--- src/rtl/eat_event_gen.sv ---
// Turns per-frame player/gold and player/diamond pixel overlaps into single-cycle
// eat pulses: rising-edge per frame, with a per-type cooldown in frames.
module eat_event_gen #(
  parameter int COOLDOWN_FRAMES = 4,
  parameter int CNT_W           = 3
) (
  input  logic       clk,
  input  logic       resetN,
  input  logic       startOfFrame,
  input  logic       player_dr,
  input  logic       gold_dr,
  input  logic       dimond_dr,
  input  logic       enable,
  output logic       player_eat_gold,
  output logic       player_eat_dimond,
  output logic [7:0] gold_cnt
);

  localparam logic [CNT_W-1:0] CD_LOAD = CNT_W'(COOLDOWN_FRAMES);

  logic [1:0] overlap;
  logic [1:0] fire_vec;
  logic [7:0] gold_cnt_reg;

  // Index 0 is gold, index 1 is diamond; both types share identical logic.
  assign overlap = {player_dr & dimond_dr, player_dr & gold_dr};

  genvar gi;
  generate
    for (gi = 0; gi < 2; gi++) begin : g_type
      logic             hit_reg;
      logic             prev_reg;
      logic             fire_reg;
      logic             fire_next;
      logic [CNT_W-1:0] cd_reg;

      always_comb begin
        fire_next = startOfFrame & hit_reg & ~prev_reg & (cd_reg == '0) & enable;
      end

      always_ff @(posedge clk or negedge resetN) begin
        if (!resetN) begin
          hit_reg  <= 1'b0;
          prev_reg <= 1'b0;
          fire_reg <= 1'b0;
          cd_reg   <= '0;
        end else begin
          fire_reg <= fire_next;
          if (startOfFrame) begin
            // Overlap on the strobe cycle itself belongs to neither frame.
            prev_reg <= hit_reg;
            hit_reg  <= 1'b0;
            if (fire_next) begin
              cd_reg <= CD_LOAD;
            end else if (cd_reg != '0) begin
              cd_reg <= cd_reg - CNT_W'(1);
            end
          end else if (enable) begin
            hit_reg <= hit_reg | overlap[gi];
          end
        end
      end

      assign fire_vec[gi] = fire_reg;
    end
  endgenerate

  always_ff @(posedge clk or negedge resetN) begin
    if (!resetN) begin
      gold_cnt_reg <= 8'd0;
    end else if (fire_vec[0] && (gold_cnt_reg != 8'd255)) begin
      gold_cnt_reg <= gold_cnt_reg + 8'd1;
    end
  end

  assign player_eat_gold   = fire_vec[0];
  assign player_eat_dimond = fire_vec[1];
  assign gold_cnt          = gold_cnt_reg;

endmodule

--- config.mk ---
export PLATFORM = ihp-sg13g2
export DESIGN_NAME = eat_event_gen
export DESIGN_NICKNAME = d
export VERILOG_FILES = /design/src/rtl/eat_event_gen.sv
export SDC_FILE = /design/constraint.sdc
export NUM_CORES = 1
export LEC_CHECK = 0
export BUFFER_PORTS_ARGS = -buffer_cell sg13g2_buf_2
export CAP_MARGIN = 10
export CORE_AREA = 18 18 81 84
export DETAILED_ROUTE_END_ITERATION = 10
export DIE_AREA = 0 0 99 102
export PLACE_DENSITY_LB_ADDON = 0.05
export SYNTH_ARGS = -nofsm -noshare
export SYNTH_HDL_FRONTEND = slang
export SYNTH_SLANG_ARGS = --single-unit
--- constraint.sdc ---
create_clock -name clk -period 1.1 [get_ports clk]
set_input_delay 0.275 -clock clk [delete_from_list [all_inputs] [get_ports clk]]
set_output_delay 0.275 -clock clk [all_outputs]
set_load 0.01 [all_outputs]
--- ihp-sg13g2_excerpts/config.mk ---
# Excerpt of ihp-sg13g2/config.mk
# A value set with ?= is a default, which the design's own settings replace.
export DONT_USE_CELLS += \
sg13g2_lgcp_1 \
sg13g2_sighold \
sg13g2_slgcp_1 \
sg13g2_dfrbp_2
export IO_PLACER_V ?= Metal2
export IO_PLACER_H ?= Metal3
export MIN_ROUTING_LAYER    ?= Metal2
export MAX_ROUTING_LAYER    ?= Metal5
--- ihp-sg13g2_excerpts/tech.lef ---
# Excerpt of ihp-sg13g2/lef/sg13g2_tech.lef
LAYER Metal2
  TYPE ROUTING ;
  DIRECTION VERTICAL ;
  PITCH 0.48 ;
  WIDTH 0.20 ;
END Metal2
LAYER Metal3
  TYPE ROUTING ;
  DIRECTION HORIZONTAL ;
  PITCH 0.42 ;
  WIDTH 0.20 ;
END Metal3
LAYER Metal4
  TYPE ROUTING ;
  DIRECTION VERTICAL ;
  PITCH 0.48 ;
  WIDTH 0.20 ;
END Metal4
LAYER Metal5
  TYPE ROUTING ;
  DIRECTION HORIZONTAL ;
  PITCH 0.42 ;
  WIDTH 0.20 ;
END Metal5
# Excerpt of ihp-sg13g2/lef/sg13g2_stdcell.lef
SITE CoreSite
  CLASS CORE ;
  SIZE 0.48 BY 3.78 ;
END CoreSite
--- ihp-sg13g2_excerpts/setRC.tcl ---
# Excerpt of ihp-sg13g2/setRC.tcl
# kohm/um and pF/um, for estimates until the routed wires are extracted.
set_layer_rc -layer Metal2 -resistance 2.53519E-03 -capacitance 1.69121E-04
set_layer_rc -layer Metal3 -resistance 1.54329E-03 -capacitance 1.82832E-04
set_layer_rc -layer Metal4 -resistance 6.31424E-04 -capacitance 1.66454E-04
set_layer_rc -layer Metal5 -resistance 6.84051E-04 -capacitance 8.57431E-05
set_wire_rc -signal -resistance 2.07259E-03 -capacitance 1.73072E-04
set_wire_rc -clock -resistance 2.48603E-03 -capacitance 1.44812E-04
--- ihp-sg13g2_excerpts/cells.lib ---
/* Parts of the Liberty data used for synthesis and timing (excerpt, values as in the source).
   Cells: for some kinds of gate, the type with the most instances after synthesis of the first run.
   Some cells of the worst setup path after synthesis of the first run are included. Delay tables
   are given for some arcs of that path, cut to the rows and columns near its slews and loads. Of an
   arc's conditions, only those that set its delay on the path are kept. Other cells, attributes and
   tables are omitted. */
/* ihp-sg13g2/lib/sg13g2_stdcell_typ_1p20V_25C.lib */
library (sg13g2_stdcell_typ_1p20V_25C) {
  delay_model : table_lookup;
  capacitive_load_unit (1,pf);
  leakage_power_unit : "1pW";
  time_unit : "1ns";
  voltage_unit : "1V";
  nom_temperature : 25;
  nom_voltage : 1.2;
  operating_conditions (sg13g2_stdcell_typ_1p20V_25C) {
    process : 1;
    temperature : 25;
    voltage : 1.2;
  }
  lu_table_template (TIMING_DELAY_7x7ds1) {
    variable_1 : input_net_transition;
    variable_2 : total_output_net_capacitance;
  }
  cell (sg13g2_and3_1) {
    area : 12.7008;
    pin (X) {
      direction : "output";
      function : "(A*B*C)";
      max_capacitance : 0.3;
      timing () {
        related_pin : "A";
        timing_sense : positive_unate;
        timing_type : combinational;
        cell_rise (TIMING_DELAY_7x7ds1) {
          index_1 ("0.0966, 0.174");
          index_2 ("0.001, 0.0234");
          values ( \
            "0.1217, 0.197818", \
            "0.144849, 0.222502" \
          );
        }
      }
      timing () {
        related_pin : "C";
        timing_sense : positive_unate;
        timing_type : combinational;
        cell_rise (TIMING_DELAY_7x7ds1) {
          index_1 ("0.0186, 0.0966, 0.174");
          index_2 ("0.001, 0.0234");
          values ( \
            "0.102966, 0.178324", \
            "0.132, 0.208011", \
            "0.152779, 0.230248" \
          );
        }
      }
    }
    pin (A) {
      direction : "input";
      capacitance : 0.00253572;
    }
    pin (B) {
      direction : "input";
      capacitance : 0.00251441;
    }
    pin (C) {
      direction : "input";
      capacitance : 0.00252248;
    }
  }
  cell (sg13g2_buf_4) {
    area : 14.5152;
    pin (X) {
      direction : "output";
      function : "A";
      max_capacitance : 1.2;
      timing () {
        related_pin : "A";
        timing_sense : positive_unate;
        timing_type : combinational;
        cell_rise (TIMING_DELAY_7x7ds1) {
          index_1 ("0.0186, 0.0966");
          index_2 ("0.001, 0.0936");
          values ( \
            "0.0708627, 0.146472", \
            "0.112562, 0.189354" \
          );
        }
      }
    }
    pin (A) {
      direction : "input";
      capacitance : 0.00370215;
    }
  }
  cell (sg13g2_dfrbpq_1) {
    area : 48.9888;
    cell_leakage_power : 510.516;
    pin (Q) {
      direction : "output";
      function : "IQ";
      max_capacitance : 0.3;
      timing () {
        related_pin : "CLK";
        timing_sense : non_unate;
        timing_type : rising_edge;
        cell_rise (TIMING_DELAY_7x7ds1) {
          index_1 ("0.0186, 0.0966");
          index_2 ("0.001, 0.0234, 0.039, 0.0648");
          values ( \
            "0.156312, 0.221556, 0.264872, 0.336742", \
            "0.193883, 0.259702, 0.303134, 0.374646" \
          );
        }
      }
    }
    pin (CLK) {
      direction : "input";
      capacitance : 0.00276968;
    }
    pin (D) {
      direction : "input";
      capacitance : 0.00141962;
    }
    pin (RESET_B) {
      direction : "input";
      capacitance : 0.00508666;
    }
    ff (IQ,IQN) {
      clear : "RESET_B'";
      clocked_on : "CLK";
      next_state : "D";
    }
  }
  cell (sg13g2_mux2_1) {
    area : 18.144;
    pin (X) {
      direction : "output";
      function : "(!S*A0)+(S*A1)";
      max_capacitance : 0.3;
      timing () {
        related_pin : "S";
        timing_sense : negative_unate;
        timing_type : combinational;
        when : "(A0 * !A1)";
        cell_fall (TIMING_DELAY_7x7ds1) {
          index_1 ("0.0186, 0.0966");
          index_2 ("0.001, 0.0234, 0.039");
          values ( \
            "0.138607, 0.204684, 0.240811", \
            "0.171992, 0.237997, 0.274246" \
          );
        }
      }
    }
    pin (A0) {
      direction : "input";
      capacitance : 0.00278055;
    }
    pin (A1) {
      direction : "input";
      capacitance : 0.00288461;
    }
    pin (S) {
      direction : "input";
      capacitance : 0.00505031;
    }
  }
  cell (sg13g2_nand2b_1) {
    area : 9.072;
    cell_leakage_power : 128.618;
    pin (Y) {
      direction : "output";
      function : "!(!A_N*B)";
      max_capacitance : 0.3;
    }
    pin (A_N) {
      direction : "input";
      capacitance : 0.00224218;
    }
    pin (B) {
      direction : "input";
      capacitance : 0.00302537;
    }
  }
  cell (sg13g2_o21ai_1) {
    area : 9.072;
    cell_leakage_power : 126.64;
    pin (Y) {
      direction : "output";
      function : "!((A1+A2)*B1)";
      max_capacitance : 0.3;
    }
    pin (A1) {
      direction : "input";
      capacitance : 0.00337155;
    }
    pin (A2) {
      direction : "input";
      capacitance : 0.0033406;
    }
    pin (B1) {
      direction : "input";
      capacitance : 0.00320963;
    }
  }
}
* Word level (Yosys, flattened, before mapping)
Cells that the tools add are included.
** Word-level totals
- Register bits after elaboration :: 20
- Word-level logic and storage cells :: 45
- Output and inout bits :: 10
- Input port bits :: 7
** Cells by class
- Reductions and logical operators :: 10
- Multiplexer cells :: 8
- Equality and inequality tests :: 1
- $add $sub $neg :: 3
- Bitwise operators :: 14
** Operators by type and width (count)
- $mux W3 :: 4
- $and A1 B1 Y1 :: 10
- $add A8 B1 Y8 const B :: 1
- $ne A8 B8 Y1 const B :: 1
- $logic_not A3 Y1 :: 2
- $reduce_bool A2 Y1 :: 3
- $reduce_bool A3 Y1 :: 2
- $sub A3 B1 Y3 const B :: 2
- $mux W1 :: 4
- $reduce_and A2 Y1 :: 2
- $not A1 Y1 :: 2
- $or A1 B1 Y1 :: 2
- $logic_and A1 B1 Y1 :: 1

* Logic depth before layout (Yosys ltp)
Gate-level depths: netlist of the first run.
- Depth in word-level cells :: 6
- Depth in mapped cells :: 4
- Gate-level depth less buffers :: 3

* Least setup slack after synthesis of the first run
No wires, ideal clock.
- Kind :: register to register
- Start :: register gold_cnt_reg[0], in the netlist gold_cnt[0]
- End :: register gold_cnt_reg[5], in the netlist gold_cnt[5]
- Setup time :: 122 ps
- Buffers on the path :: 1
- Arrival :: 718 ps
- Path slack :: 260 ps
- Stages on the path, launching flop included :: 5
- Clock period less this slack :: 840 ps
- Cells stage by stage :: dfrbpq_1 and3_1 buf_4 and3_1 mux2_1
** On the way
- Longest elaborated chain between the ends :: 2
** RTL lines
- start: declaration :: RTL line 23 : logic [7:0] gold_cnt_reg;
- start signal: assignment :: RTL line 72 : gold_cnt_reg <= gold_cnt_reg + 8'd1;
- parallel branches: the longest is 2 deep, another holds $add A8 B1 Y8
Several ways; the timed one is not identified.
A chain may end at the register's enable or synchronous reset.

* Final worst setup path of the first run
- Start :: register gold_cnt_reg[0], in the netlist gold_cnt[0]
- End :: register gold_cnt_reg[4], in the netlist gold_cnt[4]
The elaborated chain is that of the path after synthesis.

* Use of the excerpt's cells after synthesis of the first run
** Instances and area
- dfrbpq_1 :: count 20, area of all instances 979.8 um^2
- o21ai_1 :: count 8, area of all instances 72.6 um^2
- nand2b_1 :: count 7, area of all instances 63.5 um^2
- mux2_1 :: count 6, area of all instances 108.9 um^2
- and3_1 :: count 3, area of all instances 38.1 um^2
- buf_4 :: count 2, area of all instances 29.0 um^2
- types not in the excerpt (15) :: count 32, area of all instances 308.4 um^2
- total :: count 78, area of all instances 1600.3 um^2

* Cell delays on the worst setup path before layout of the first run
No wires, ideal clock.
** Start of the path
- Kind :: register to register
- Launch clock arrival :: 0.0000 ns
** Arc by arc
- dfrbpq_1 :: pins CLK to Q, edge in and out rise to rise, slew at the input 0.0000 ns, output load 0.0241 pF, cell delay 0.2144 ns
- and3_1 :: pins A to X, edge in and out rise to rise, slew at the input 0.1059 ns, output load 0.0039 pF, cell delay 0.1342 ns
- buf_4 :: pins A to X, edge in and out rise to rise, slew at the input 0.0372 ns, output load 0.0195 pF, cell delay 0.0960 ns
- and3_1 :: pins C to X, edge in and out rise to rise, slew at the input 0.0374 ns, output load 0.0051 pF, cell delay 0.1238 ns
- mux2_1 :: pins S to X, edge in and out rise to fall, slew at the input 0.0422 ns, output load 0.0014 pF, cell delay 0.1500 ns
** End of the path
- Arrival :: 0.7183 ns
- Required time :: 0.9779 ns
- Path slack :: 0.2596 ns

==> metrics, run 1 <==
worst max-slew margin expressed relative to the limit 93.1%; hold wc startpoint gold_dr; Setup Crit Path Kind reg2reg; CTS tree done; total die area 10100 sq um; die extent in y 102 um; power dissipated by switching net loads 0.250 mW; commonest cells in the netlist 20 x dfrbpq_1, 8 x o21ai_1, 7 x nand2_1, 7 x nand2b_1; startpoint of the worst register-to-register path gold_cnt[0]$_DFFE_PN0P_; minimum clock period ~0.88 ns; most frequent cell after synthesis dfrbpq_1; Layout Nets 109; via/cell ratio 5.81; Mapped Avg Cell Area 20.5 sq um; CTS Buf Count 5; flop and latch count out of synthesis 20; Area Overhead vs Synth 11.6%; cell internal pwr 1.22 mW; total length of routed Metal3 wires 1100 um; power share of the combinational group 8.4%; count of input and output buffers 16; fin. max-slew vios 0; Tapcells 0; required time at the endpoint of the critical path 1.18 ns; WHS Endpoint g_type[0].hit_reg$_DFFE_PN0P_; standard cell core area between 4000 and 5000 sq um; number of primary I/O pins 17; routed length on Metal4 11 um; post-synth top area share 61.2%; wl on Metal2 1290 um; DRC violation total after the first TritonRoute iteration 16; horizontal die dimension 99 um; Root Driver buf_2; Worst Path Arrival between 0.9 and 1 ns; proportion of total power due to net switching about 17%; Critical Path Sink Type register; worst reg2reg setup slack roughly 0.22 ns; initial core utilization about two fifths; routability congestion estimate 0.472; average wire length per cell after detail routing between 20 and 25 um; RSZ-0062 raised after global routing no; class of the most critical hold timing path in2reg; outcome finished clean; via count of the first global-routing pass 603; # resized after CTS 0; Mapped Nets 85; depth of the CTS H-tree 2; Seq/Total Area, Yosys 61.2%; first-pass GRT wire length 3760 um; max-capacitance violation count 0; areal power density over the cells 826 nW/um^2; final routed DRC violation total 0; Cells after DPL 95; max-fanout violation count 0; worst skew pair latency 0.19 ns; CP startpoint kind register; Clock transition at path regs around 0.06 ns; Cell Rows 17; highest routed metal layer Metal4; post-synth design cell area 1600 sq um; count of yosys warnings during synthesis 1; number of cells produced by synthesis 78; Final Cycle Share 80.0%; CTS Sinks 20; flip-flop cell with the highest count after synthesis dfrbpq_1; cell types occupying the most area after synthesis dfrbpq_1 61%, mux2_1 6.8%, o21ai_1 4.5%, nand2b_1 4.0%, a21oi_1 3.4%; vias 581; utilization after layout between 40 and 50%; unique cell type count in the Yosys netlist 21; Final Hold Violating Endpoints 0; most area-hungry cell type in the Yosys netlist dfrbpq_1; total of hold buffers inserted after clock tree synthesis 0; Remaining Overflow, GRT 0; pin count of the biggest net entering global routing 9; drt first pass iters 2; Leak Pwr between 100 and 150 nW; VDD IR-drop max roughly 0.0043 V; count of placed standard cells in the final layout, fillers left out 100; hpwl dp 1810 um; total negative slack 0 ns; DRT Wirelength 2390 um; initial antenna violation count 0; number of antenna repair diodes 0; worst r2r dst gold_cnt[4]$_DFFE_PN0P_; post-CTS setup repair buffer count 0; hold path cells 3; final antenna-violating net count 0; critical path fanouts, max 6; clock network power share between 10% and 20%; Clock Skew 0.00334 ns; flip-flop count of the largest register, all copies and words added 8; CTS Buffer Depth 2; depth of the worst register-to-register path 3; achievable clock frequency between 1000 and 1500 MHz; Sequential Power Share 75.2%; global-route usage over all layers 3.59%; number of endpoints failing setup at the final stage 0; ratio of cells with drive above 1 in the final layout 25.0%; slew of the pin with the lowest slew margin 0.173 ns
==> worst max-delay path, stage by stage (launching register included) <==
cell and delay [ns]:
dfrbpq_1 0.23, and3_1 0.22, and2_1 0.16, mux2_1 0.16
==> logic make-up (layout without fill, tap and decap cells) <==
| kind of cell | after synthesis | count (layout) | synth area share [%] |
|---|---|---|---|
| simple gates | 33 | 33 | 20.2 |
| flops | 20 | 20 | 61.2 |
| compound gates | 15 | 15 | 8.73 |
| mux | 6 | 6 | 6.80 |
| buf+inv | 3 | 25 | 2.15 |
| xor+xnor | 1 | 1 | 0.907 |
==> cell usage in the layout (no fill, tap or decap) <==
| master | instances |
|---|---|
| xnor2_1 | 1 |
| and2_1 | 2 |
| and4_1 | 1 |
| buf_1 | 2 |
| nand2b_2 | 1 |
| o21ai_1 | 8 |
| nand3_1 | 1 |
| dfrbpq_1 | 20 |
| nand4_1 | 2 |
| and2_2 | 1 |
| nand2_1 | 7 |
| a21oi_1 | 6 |
| buf_2 | 22 |
| and3_1 | 3 |
| nor2b_1 | 2 |
| nor2_1 | 4 |
| mux2_1 | 6 |
| inv_1 | 1 |
| nand2b_1 | 7 |
| nand3b_1 | 1 |
| nor4_2 | 1 |
| a21o_1 | 1 |
==> metal layers <==
layer	vias up	track usage, %
Metal1	330	-
Metal2	247	8.79
Metal3	4	5.83
Metal4	0	0
Metal5	-	0
==> cell type report <==
class | instances | area [sq um]
Multi-Input combinational cell | 55 | 586
Sequential cell | 20 | 980
Fill cell | 247 | 2220
Timing Repair Buffer | 19 | 169
Clock buffer | 5 | 45.4
Inverter | 1 | 5.44
==> power by group through the flow <==
stage | registers (mW) | clock network, mW | logic [mW]
global placement | 1.12 | 0 | 0.127
global route | 1.11 | 0.280 | 0.139
CTS | 1.11 | 0.250 | 0.127
floorplan | 1.13 | 0 | 0.0598
finish | 1.11 | 0.241 | 0.124
detailed placement | 1.13 | 0 | 0.128
==> per-stage QoR <==
stage               setup WS, ns  cell area (sq um)  power, mW  hold WS (ns)
floorplan                  0.260               1600       1.19         0.265
global placement           0.242               1740       1.25         0.280
detailed placement         0.235               1740       1.25         0.286
CTS                        0.224               1790       1.49         0.257
global route               0.158               1790       1.53         0.244
finish                     0.220               1790       1.47         0.259
==> worst max path at each step <==
stage / startpoint / end / slack (ns) / depth (start not counted)
finish: gold_cnt[0]$_DFFE_PN0P_ / gold_cnt[4]$_DFFE_PN0P_ / 0.22 / 3
global route: player_eat_gold$_DFF_PN0_ / gold_cnt[6]$_DFFE_PN0P_ / 0.16 / 3
CTS: gold_cnt[0]$_DFFE_PN0P_ / gold_cnt[4]$_DFFE_PN0P_ / 0.22 / 3
detailed placement: startOfFrame / g_type[0].cd_reg[2]$_DFFE_PN0P_ / 0.23 / 4
global placement: gold_cnt[0]$_DFFE_PN0P_ / gold_cnt[4]$_DFFE_PN0P_ / 0.24 / 3
floorplan: gold_cnt[0]$_DFFE_PN0P_ / gold_cnt[5]$_DFFE_PN0P_ / 0.26 / 4
(Power assumes the default switching activity.)
==> inputs of run 2 (changes only) <==
--- a/config.mk
+++ b/config.mk
@@ -5,6 +5,7 @@
 export SDC_FILE = /design/constraint.sdc
 export NUM_CORES = 1
 export LEC_CHECK = 0
+export ABC_AREA = 1
 export BUFFER_PORTS_ARGS = -buffer_cell sg13g2_buf_2
 export CAP_MARGIN = 10
 export CORE_AREA = 18 18 81 84
==> constraint.sdc (replaced) <==
create_clock -name clk -period 0.8 [get_ports clk]
set_input_delay 0.2 -clock clk [delete_from_list [all_inputs] [get_ports clk]]
set_output_delay 0.2 -clock clk [all_outputs]
set_load 0.01 [all_outputs]
==> run 2 against run 1 <==
- the run now ends with setup timing unresolved
- flip-flop and latch count unchanged
- clock power grew 64%
- count of clock-buffer cells in the layout rose by 3
- critical path depth rose by 1
- critical endpoint is now gold_cnt[1]
- largest cell class unchanged
==> metrics, run 2 <==
final routed DRC violation total 0 (unchanged); violations in the final reports setup timing; worst skew pair latency 0.20 ns (about the same); worst setup timing slack at the placement stage -0.117 ns (-0.351 ns); Mapped Nets 118 (+39%); flip-flop cell with the highest count after synthesis dfrbpq_1; depth of the CTS H-tree 2 (unchanged); power dissipated by switching net loads 0.646 mW (+160%); hold path cells 3 (unchanged); via count of the first global-routing pass 931 (+54%); flip-flop count of the largest register, all copies and words added 8 (unchanged); Area Overhead vs Synth 41.3%; worst reg2reg setup slack -0.08 ns (-0.30 ns); number of filler instances in the final layout 228 (-7.7%); Root Driver buf_2; horizontal die dimension 99 um (unchanged); post-synth top area share 55.3% (-5.9 points); global-route usage over all layers 4.91% (+1.3 points); DRT Wirelength 3320 um (+39%); Final Cycle Share 111%; Sequential Power Share 60.0% (-15 points); utilization after layout 62.4% (+18 points); number of primary I/O pins 17 (unchanged); final antenna-violating net count 0 (unchanged); class of the most critical hold timing path in2reg; Final Hold Violating Endpoints 0 (unchanged); count of yosys warnings during synthesis 1 (unchanged); WHS Endpoint g_type[0].hit_reg$_DFFE_PN0P_; achievable clock frequency roughly 1100 MHz; initial core utilization 44.2% (+4.3 points); global-route track usage on Metal4 0.470% (+0.47 points); slew of the pin with the lowest slew margin 0.234 ns (+0.0607 ns); worst max-slew margin expressed relative to the limit 90.7% (-2.4 points); post-synth design cell area 1770 sq um (+11%); CP startpoint kind register; hpwl dp 2320 um (+28%); ratio of cells with drive above 1 in the final layout 35.5% (+10 points); fin. max-slew vios 0 (unchanged); number of cells produced by synthesis 111 (+42%); final setup margin -0.0912 ns (-0.311 ns); Cell Rows 17 (unchanged); cell internal pwr 2.17 mW (+77%); Remaining Overflow, GRT 0 (unchanged); areal power density over the cells 1120 nW/um^2 (+36%); max-capacitance violation count 0 (unchanged); critical path fanouts, max 4 (-2); highest-utilization routing layer at the global route stage Metal2; outcome finished with violations; Clock transition at path regs 0.06 ns (about the same); instance area after placement 2120 sq um (+22%); proportion of total power due to net switching 23.0% (+6.0 points); Setup Crit Path Kind reg2out; flop and latch count out of synthesis 20 (unchanged); CTS Sinks 20 (unchanged); total die area 10100 sq um (unchanged); vias 890 (+53%); Clock Skew 0.00369 ns (+0.000346 ns); Mapped Avg Cell Area 16.0 sq um (-22%); VDD IR-drop max 0.00865 V (+100%); worst r2r dst gold_cnt[4]$_DFFE_PN0P_; number of endpoints failing setup at the final stage 12 (+12); depth of the worst register-to-register path 7 (+4); total of hold buffers inserted after clock tree synthesis 0 (unchanged); via/cell ratio 5.17 (-11%); startpoint of the worst register-to-register path gold_cnt[0]$_DFFE_PN0P_; DRC violation total after the first TritonRoute iteration 48 (+32); first-pass GRT wire length 5350 um (+42%); commonest cells in the netlist 22 x nand2_1, 20 x dfrbpq_1, 19 x inv_1; most frequent cell after synthesis nand2_1; Layout Nets 178 (+63%); initial antenna violation count 0 (unchanged); CTS Buf Count 5 (unchanged); most common cell after layout, fill and taps aside buf_1; hold wc startpoint gold_dr; routability congestion estimate 0.469 (-0.55%); required time at the endpoint of the critical path 0.60 ns (-0.58 ns); pin count of the biggest net entering global routing 9 (unchanged); Metal3 usage in global routing 7.13% (+1.3 points); drt first pass iters 4 (+2); CTS Buffer Depth 2 (unchanged); standard cell core area 4010 sq um (unchanged); Metal2 track utilization from global routing 12.6% (+3.9 points); power share of the combinational group 25.9% (+18 points); count of placed standard cells in the final layout, fillers left out 172 (+72%); count of input and output buffers 16 (unchanged); RSZ-0062 raised after global routing yes; cell area after layout 2500 sq um (+40%); max-fanout violation count 0 (unchanged); cell types occupying the most area after synthesis dfrbpq_1 55%, nand2_1 9.0%, nand3_1 6.7%, inv_1 5.8%, xnor2_1 4.1%; Worst Path Arrival 0.69 ns (-0.27 ns); Tapcells 0 (unchanged); number of antenna repair diodes 0 (unchanged); Cells after DPL 150 (+58%); Seq/Total Area, Yosys 55.3% (-5.9 points); die extent in y 102 um (unchanged); Leak Pwr 108 nW (-25%); clock network power share 14.1% (-2.3 points); unique cell type count in the Yosys netlist 18 (-14%); CTS tree done; most area-hungry cell type in the Yosys netlist dfrbpq_1; commonest cells after routing, fill and taps aside 28 x buf_1, 21 x buf_2, 17 x nand2_1; minimum clock period between 0.8 and 0.9 ns; Critical Path Sink Type output port; average wire length per cell after detail routing 19.3 um (-19%)
[run 2: metal layers]
metal,wire length (um),up-vias
Metal3,1320,21
Metal2,1880,377
Metal5,7,-
Metal4,113,3
Metal1,-,489
[run 2: layout make-up]
type	instances	area (sq um)	area share, %
Timing Repair Buffer	55	630	25.2
Sequential cell	20	996	39.8
Multi-Input combinational cell	70	699	27.9
Inverter	19	111	4.42
Clock buffer	8	67.1	2.68
[run 2: kinds of logic (layout without fill, tap and decap cells)]
family	after synthesis	in the layout	synth area share, %
and+or+nand+nor	53	53	25.6
buffers and inverters	21	82	7.99
DFF	20	20	55.3
AOI/OAI and AO/OA	10	10	5.33
xor gates and xnor gates	7	7	5.74
[run 2: worst max path at each step]
| stage | cells after the start | from | end |
|---|---|---|---|
| finish | 4 | gold_cnt[1]$_DFFE_PN0P_ | gold_cnt[1] |
| detailed placement | 5 | enable | g_type[1].cd_reg[2]$_DFFE_PN0P_ |
| CTS | 6 | gold_cnt[0]$_DFFE_PN0P_ | gold_cnt[6]$_DFFE_PN0P_ |
| global placement | 8 | gold_cnt[1]$_DFFE_PN0P_ | gold_cnt[5]$_DFFE_PN0P_ |
| floorplan | 7 | gold_cnt[0]$_DFFE_PN0P_ | gold_cnt[4]$_DFFE_PN0P_ |
| global route | 6 | gold_cnt[0]$_DFFE_PN0P_ | gold_cnt[7]$_DFFE_PN0P_ |
[run 2: metrics by stage]
step	TNS [ns]	hold WS, ns	power, mW
6_report	-0.620	0.182	2.81
5_1_grt	-1.81	0.169	2.96
4_1_cts	-0.589	0.176	2.68
3_5_place_dp	-0.961	0.295	2.24
3_3_place_gp	-0.502	0.285	2.21
2_1_floorplan	-0.579	0.266	2.01
[run 2: critical path, stage by stage, from the launching register on]
cell      delay (ns)
dfrbpq_2        0.20
buf_1           0.07
buf_2           0.08
buf_8           0.08
buf_8           0.07
[run 2: timing repair]
action | 4_1_cts | 5_1_grt
pin swaps | 8 | 6
gates resized for setup | 12 | 24
setup buffers | 6 | 8
endpoints found under the setup margin | 19 | 22
[run 2: power by group through the flow]
stage                     clock network [mW]  logic, mW  registers (mW)
after floorplan                            0      0.280            1.73
after global placement                     0      0.526            1.68
after detailed placement                   0      0.562            1.68
after CTS                              0.410      0.597            1.67
after global routing                   0.458      0.805            1.69
final                                  0.396      0.729            1.69
==> inputs of run 3 (changes only) <==
--- a/config.mk
+++ b/config.mk
@@ -11,7 +11,9 @@
 export CORE_AREA = 18 18 81 84
 export DETAILED_ROUTE_END_ITERATION = 10
 export DIE_AREA = 0 0 99 102
+export GPL_TIMING_DRIVEN = 0
 export PLACE_DENSITY_LB_ADDON = 0.05
+export SKIP_CTS_REPAIR_TIMING = 1
 export SYNTH_ARGS = -nofsm -noshare
 export SYNTH_HDL_FRONTEND = slang
 export SYNTH_SLANG_ARGS = --single-unit
==> run 3 against run 2 <==
- the flow still finishes with violations (setup timing)
- register-to-register slack worse by 0.07 ns
- worst setup slack worse by 0.061 ns
- die area stayed put
- design area is 11% lower
- non-clock buffer count is 16 lower
- largest cell class unchanged
- total power is 7.1% lower
- via count is 6.2% lower
- cell count is 9.3% lower
- wire length is 9.5% lower
- clock skew is 0.00056 ns higher
- hold slack worse by 0.00067 ns
- first-iteration DRC count is 15% lower
==> metrics, run 3 (synthesized netlist as in run 2, its figures left out) <==
hold path cells 3 (unchanged); RSZ-0062 raised after global routing yes; Leak Pwr 120 nW (+11%); minimum clock period 0.952 ns (+0.0606 ns); Critical Path Sink Type register; horizontal die dimension 99 um (unchanged); DRC violation total after the first TritonRoute iteration 41 (-15%); Cells after DPL 131 (-13%); startpoint of the worst register-to-register path gold_cnt[0]$_DFFE_PN0P_; Cell Rows 17 (unchanged); first-pass GRT wire length 4470 um (-16%); number of endpoints failing setup at the final stage 11 (-1); slowest cell on the critical path dfrbpq_2; average wire length per cell after detail routing 19.2 um (-0.25%); number of antenna repair diodes 0 (unchanged); commonest cells after routing, fill and taps aside 23 x buf_1, 21 x buf_2, 18 x inv_1; number of primary I/O pins 17 (unchanged); total die area 10100 sq um (unchanged); flip-flop count of the largest register, all copies and words added 8 (unchanged); drt first pass iters 4 (unchanged); utilization after layout 55.8% (-6.6 points); Clock Skew 0.00425 ns (+0.000565 ns); Layout Nets 162 (-9.0%); standard cell core area 4010 sq um (unchanged); multi-input gate area in the final layout 709 sq um (+1.6%); Worst path most repeated cell nand2_1; most common cell after layout, fill and taps aside buf_1; achievable clock frequency 1050 MHz (-6.4%); ratio of cells with drive above 1 in the final layout 34.6% (-0.85 points); via/cell ratio 5.35 (+3.4%); initial core utilization 44.2% (unchanged); count of placed standard cells in the final layout, fillers left out 156 (-9.3%); violations in the final reports setup timing; depth of the CTS H-tree 2 (unchanged); final routed DRC violation total 0 (unchanged); class of the most critical hold timing path in2reg; vias 835 (-6.2%); slowest cell delay on critical path 0.22 ns (+0.02 ns); required time at the endpoint of the critical path 0.88 ns (+0.28 ns); outcome finished with violations; buffers and inverters on the worst path 2 (-2); final setup margin -0.152 ns (-0.0606 ns); worst skew pair latency 0.20 ns (about the same); CTS Buffer Depth 2 (unchanged); Area Overhead vs Synth 26.3%; sequential cell area in the final layout 1000 sq um (+0.73%); die extent in y 102 um (unchanged); CTS Sinks 20 (unchanged); count of input and output buffers 15 (-1); global-route usage over all layers 4.22% (-0.69 points); Worst Path Arrival 1.04 ns (+0.35 ns); max-capacitance violation count 0 (unchanged); Tapcells 0 (unchanged); largest delay contributor family on the critical path simple AND/OR/NAND/NOR gates; Clock transition at path regs 0.06 ns (about the same); CTS Buf Count 5 (unchanged); worst reg2reg setup slack -0.15 ns (-0.07 ns); Remaining Overflow, GRT 0 (unchanged); fin. max-slew vios 0 (unchanged); Root Driver buf_2; number of filler instances in the final layout 233 (+2.2%); pin count of the biggest net entering global routing 9 (unchanged); max-fanout violation count 0 (unchanged); WHS Endpoint g_type[1].hit_reg$_DFFE_PN0P_; CP cell instances nand2_2, nor3_2, buf_1, buf_2, nand2_1, nor2_2, nand3_1, nand2_1; areal power density over the cells 1170 nW/um^2 (+3.9%); worst max-slew margin expressed relative to the limit 90.9% (+0.27 points); DRT Wirelength 3000 um (-9.5%); critical path fanouts, max 4 (unchanged); Final Cycle Share 119% (+7.6 points); depth of the worst register-to-register path 8 (+1); slew of the pin with the lowest slew margin 0.227 ns (-0.00684 ns); final antenna-violating net count 0 (unchanged); worst r2r dst gold_cnt[5]$_DFFE_PN0P_; Final Hold Violating Endpoints 0 (unchanged); CP startpoint kind register; VDD IR-drop max 0.00886 V (+2.4%); CTS tree done; hpwl dp 1990 um (-14%); via count of the first global-routing pass 783 (-16%); hold wc startpoint dimond_dr; routability congestion estimate 0.470 (+0.15%); initial antenna violation count 0 (unchanged); Setup Crit Path Kind reg2reg
[run 3: layer usage]
metal   share of wire (%)  routed length [um]  track usage, %
Metal4               0.97                  29               0
Metal3                 45                1360            7.21
Metal5                  0                   0               0
Metal2                 54                1610            9.92
[run 3: worst max-delay path by stage]
stage | startpoint | slack [ns] | depth (start not counted) | to
after floorplan | gold_cnt[0]$_DFFE_PN0P_ | -0.1 | 7 | gold_cnt[4]$_DFFE_PN0P_
after global placement | gold_cnt[1]$_DFFE_PN0P_ | -0.19 | 7 | gold_cnt[4]$_DFFE_PN0P_
after detailed placement | gold_cnt[1]$_DFFE_PN0P_ | -0.23 | 7 | gold_cnt[2]$_DFFE_PN0P_
after CTS | gold_cnt[1]$_DFFE_PN0P_ | -0.25 | 7 | gold_cnt[2]$_DFFE_PN0P_
after global routing | gold_cnt[0]$_DFFE_PN0P_ | -0.25 | 7 | gold_cnt[2]$_DFFE_PN0P_
final | gold_cnt[0]$_DFFE_PN0P_ | -0.15 | 8 | gold_cnt[5]$_DFFE_PN0P_
[run 3: report_power, final]
part	switching (mW)	total, mW	internal [mW]
Combinational	0.247	0.486	0.239
Clock	0.224	0.391	0.166
Sequential	0.115	1.74	1.62
Total	0.586	2.61	2.03
[run 3: final cells by class]
type / instances / share of cell area (%)
plain buffers: 2 / 1.70
clock buffers: 8 / 3.00
inverters: 19 / 4.70
multi-input cells: 70 / 31.7
flip-flops and latches: 20 / 44.8
repair buffers: 37 / 14.0
[run 3: through the flow]
step           TNS [ns]  hold WS (ns)  setup slack [ns]  instance area (sq um)  power, mW
6_report          -1.11         0.181            -0.152                   2240       2.61
5_1_grt           -2.14         0.158            -0.247                   2240       2.75
4_1_cts           -1.88         0.168            -0.254                   2020       2.51
3_5_place_dp      -3.98         0.288            -0.232                   1960       2.12
3_3_place_gp      -1.42         0.280            -0.188                   1920       2.10
2_1_floorplan    -0.579         0.266           -0.0977                   1780       2.01
[run 3: worst register-to-register path: stages, from the launching register on]
cell,delay [ns]
dfrbpq_2,0.22
nand2_2,0.07
nor3_2,0.10
buf_1,0.10
buf_2,0.09
nand2_1,0.06
nor2_2,0.06
nand3_1,0.09
nand2_1,0.04
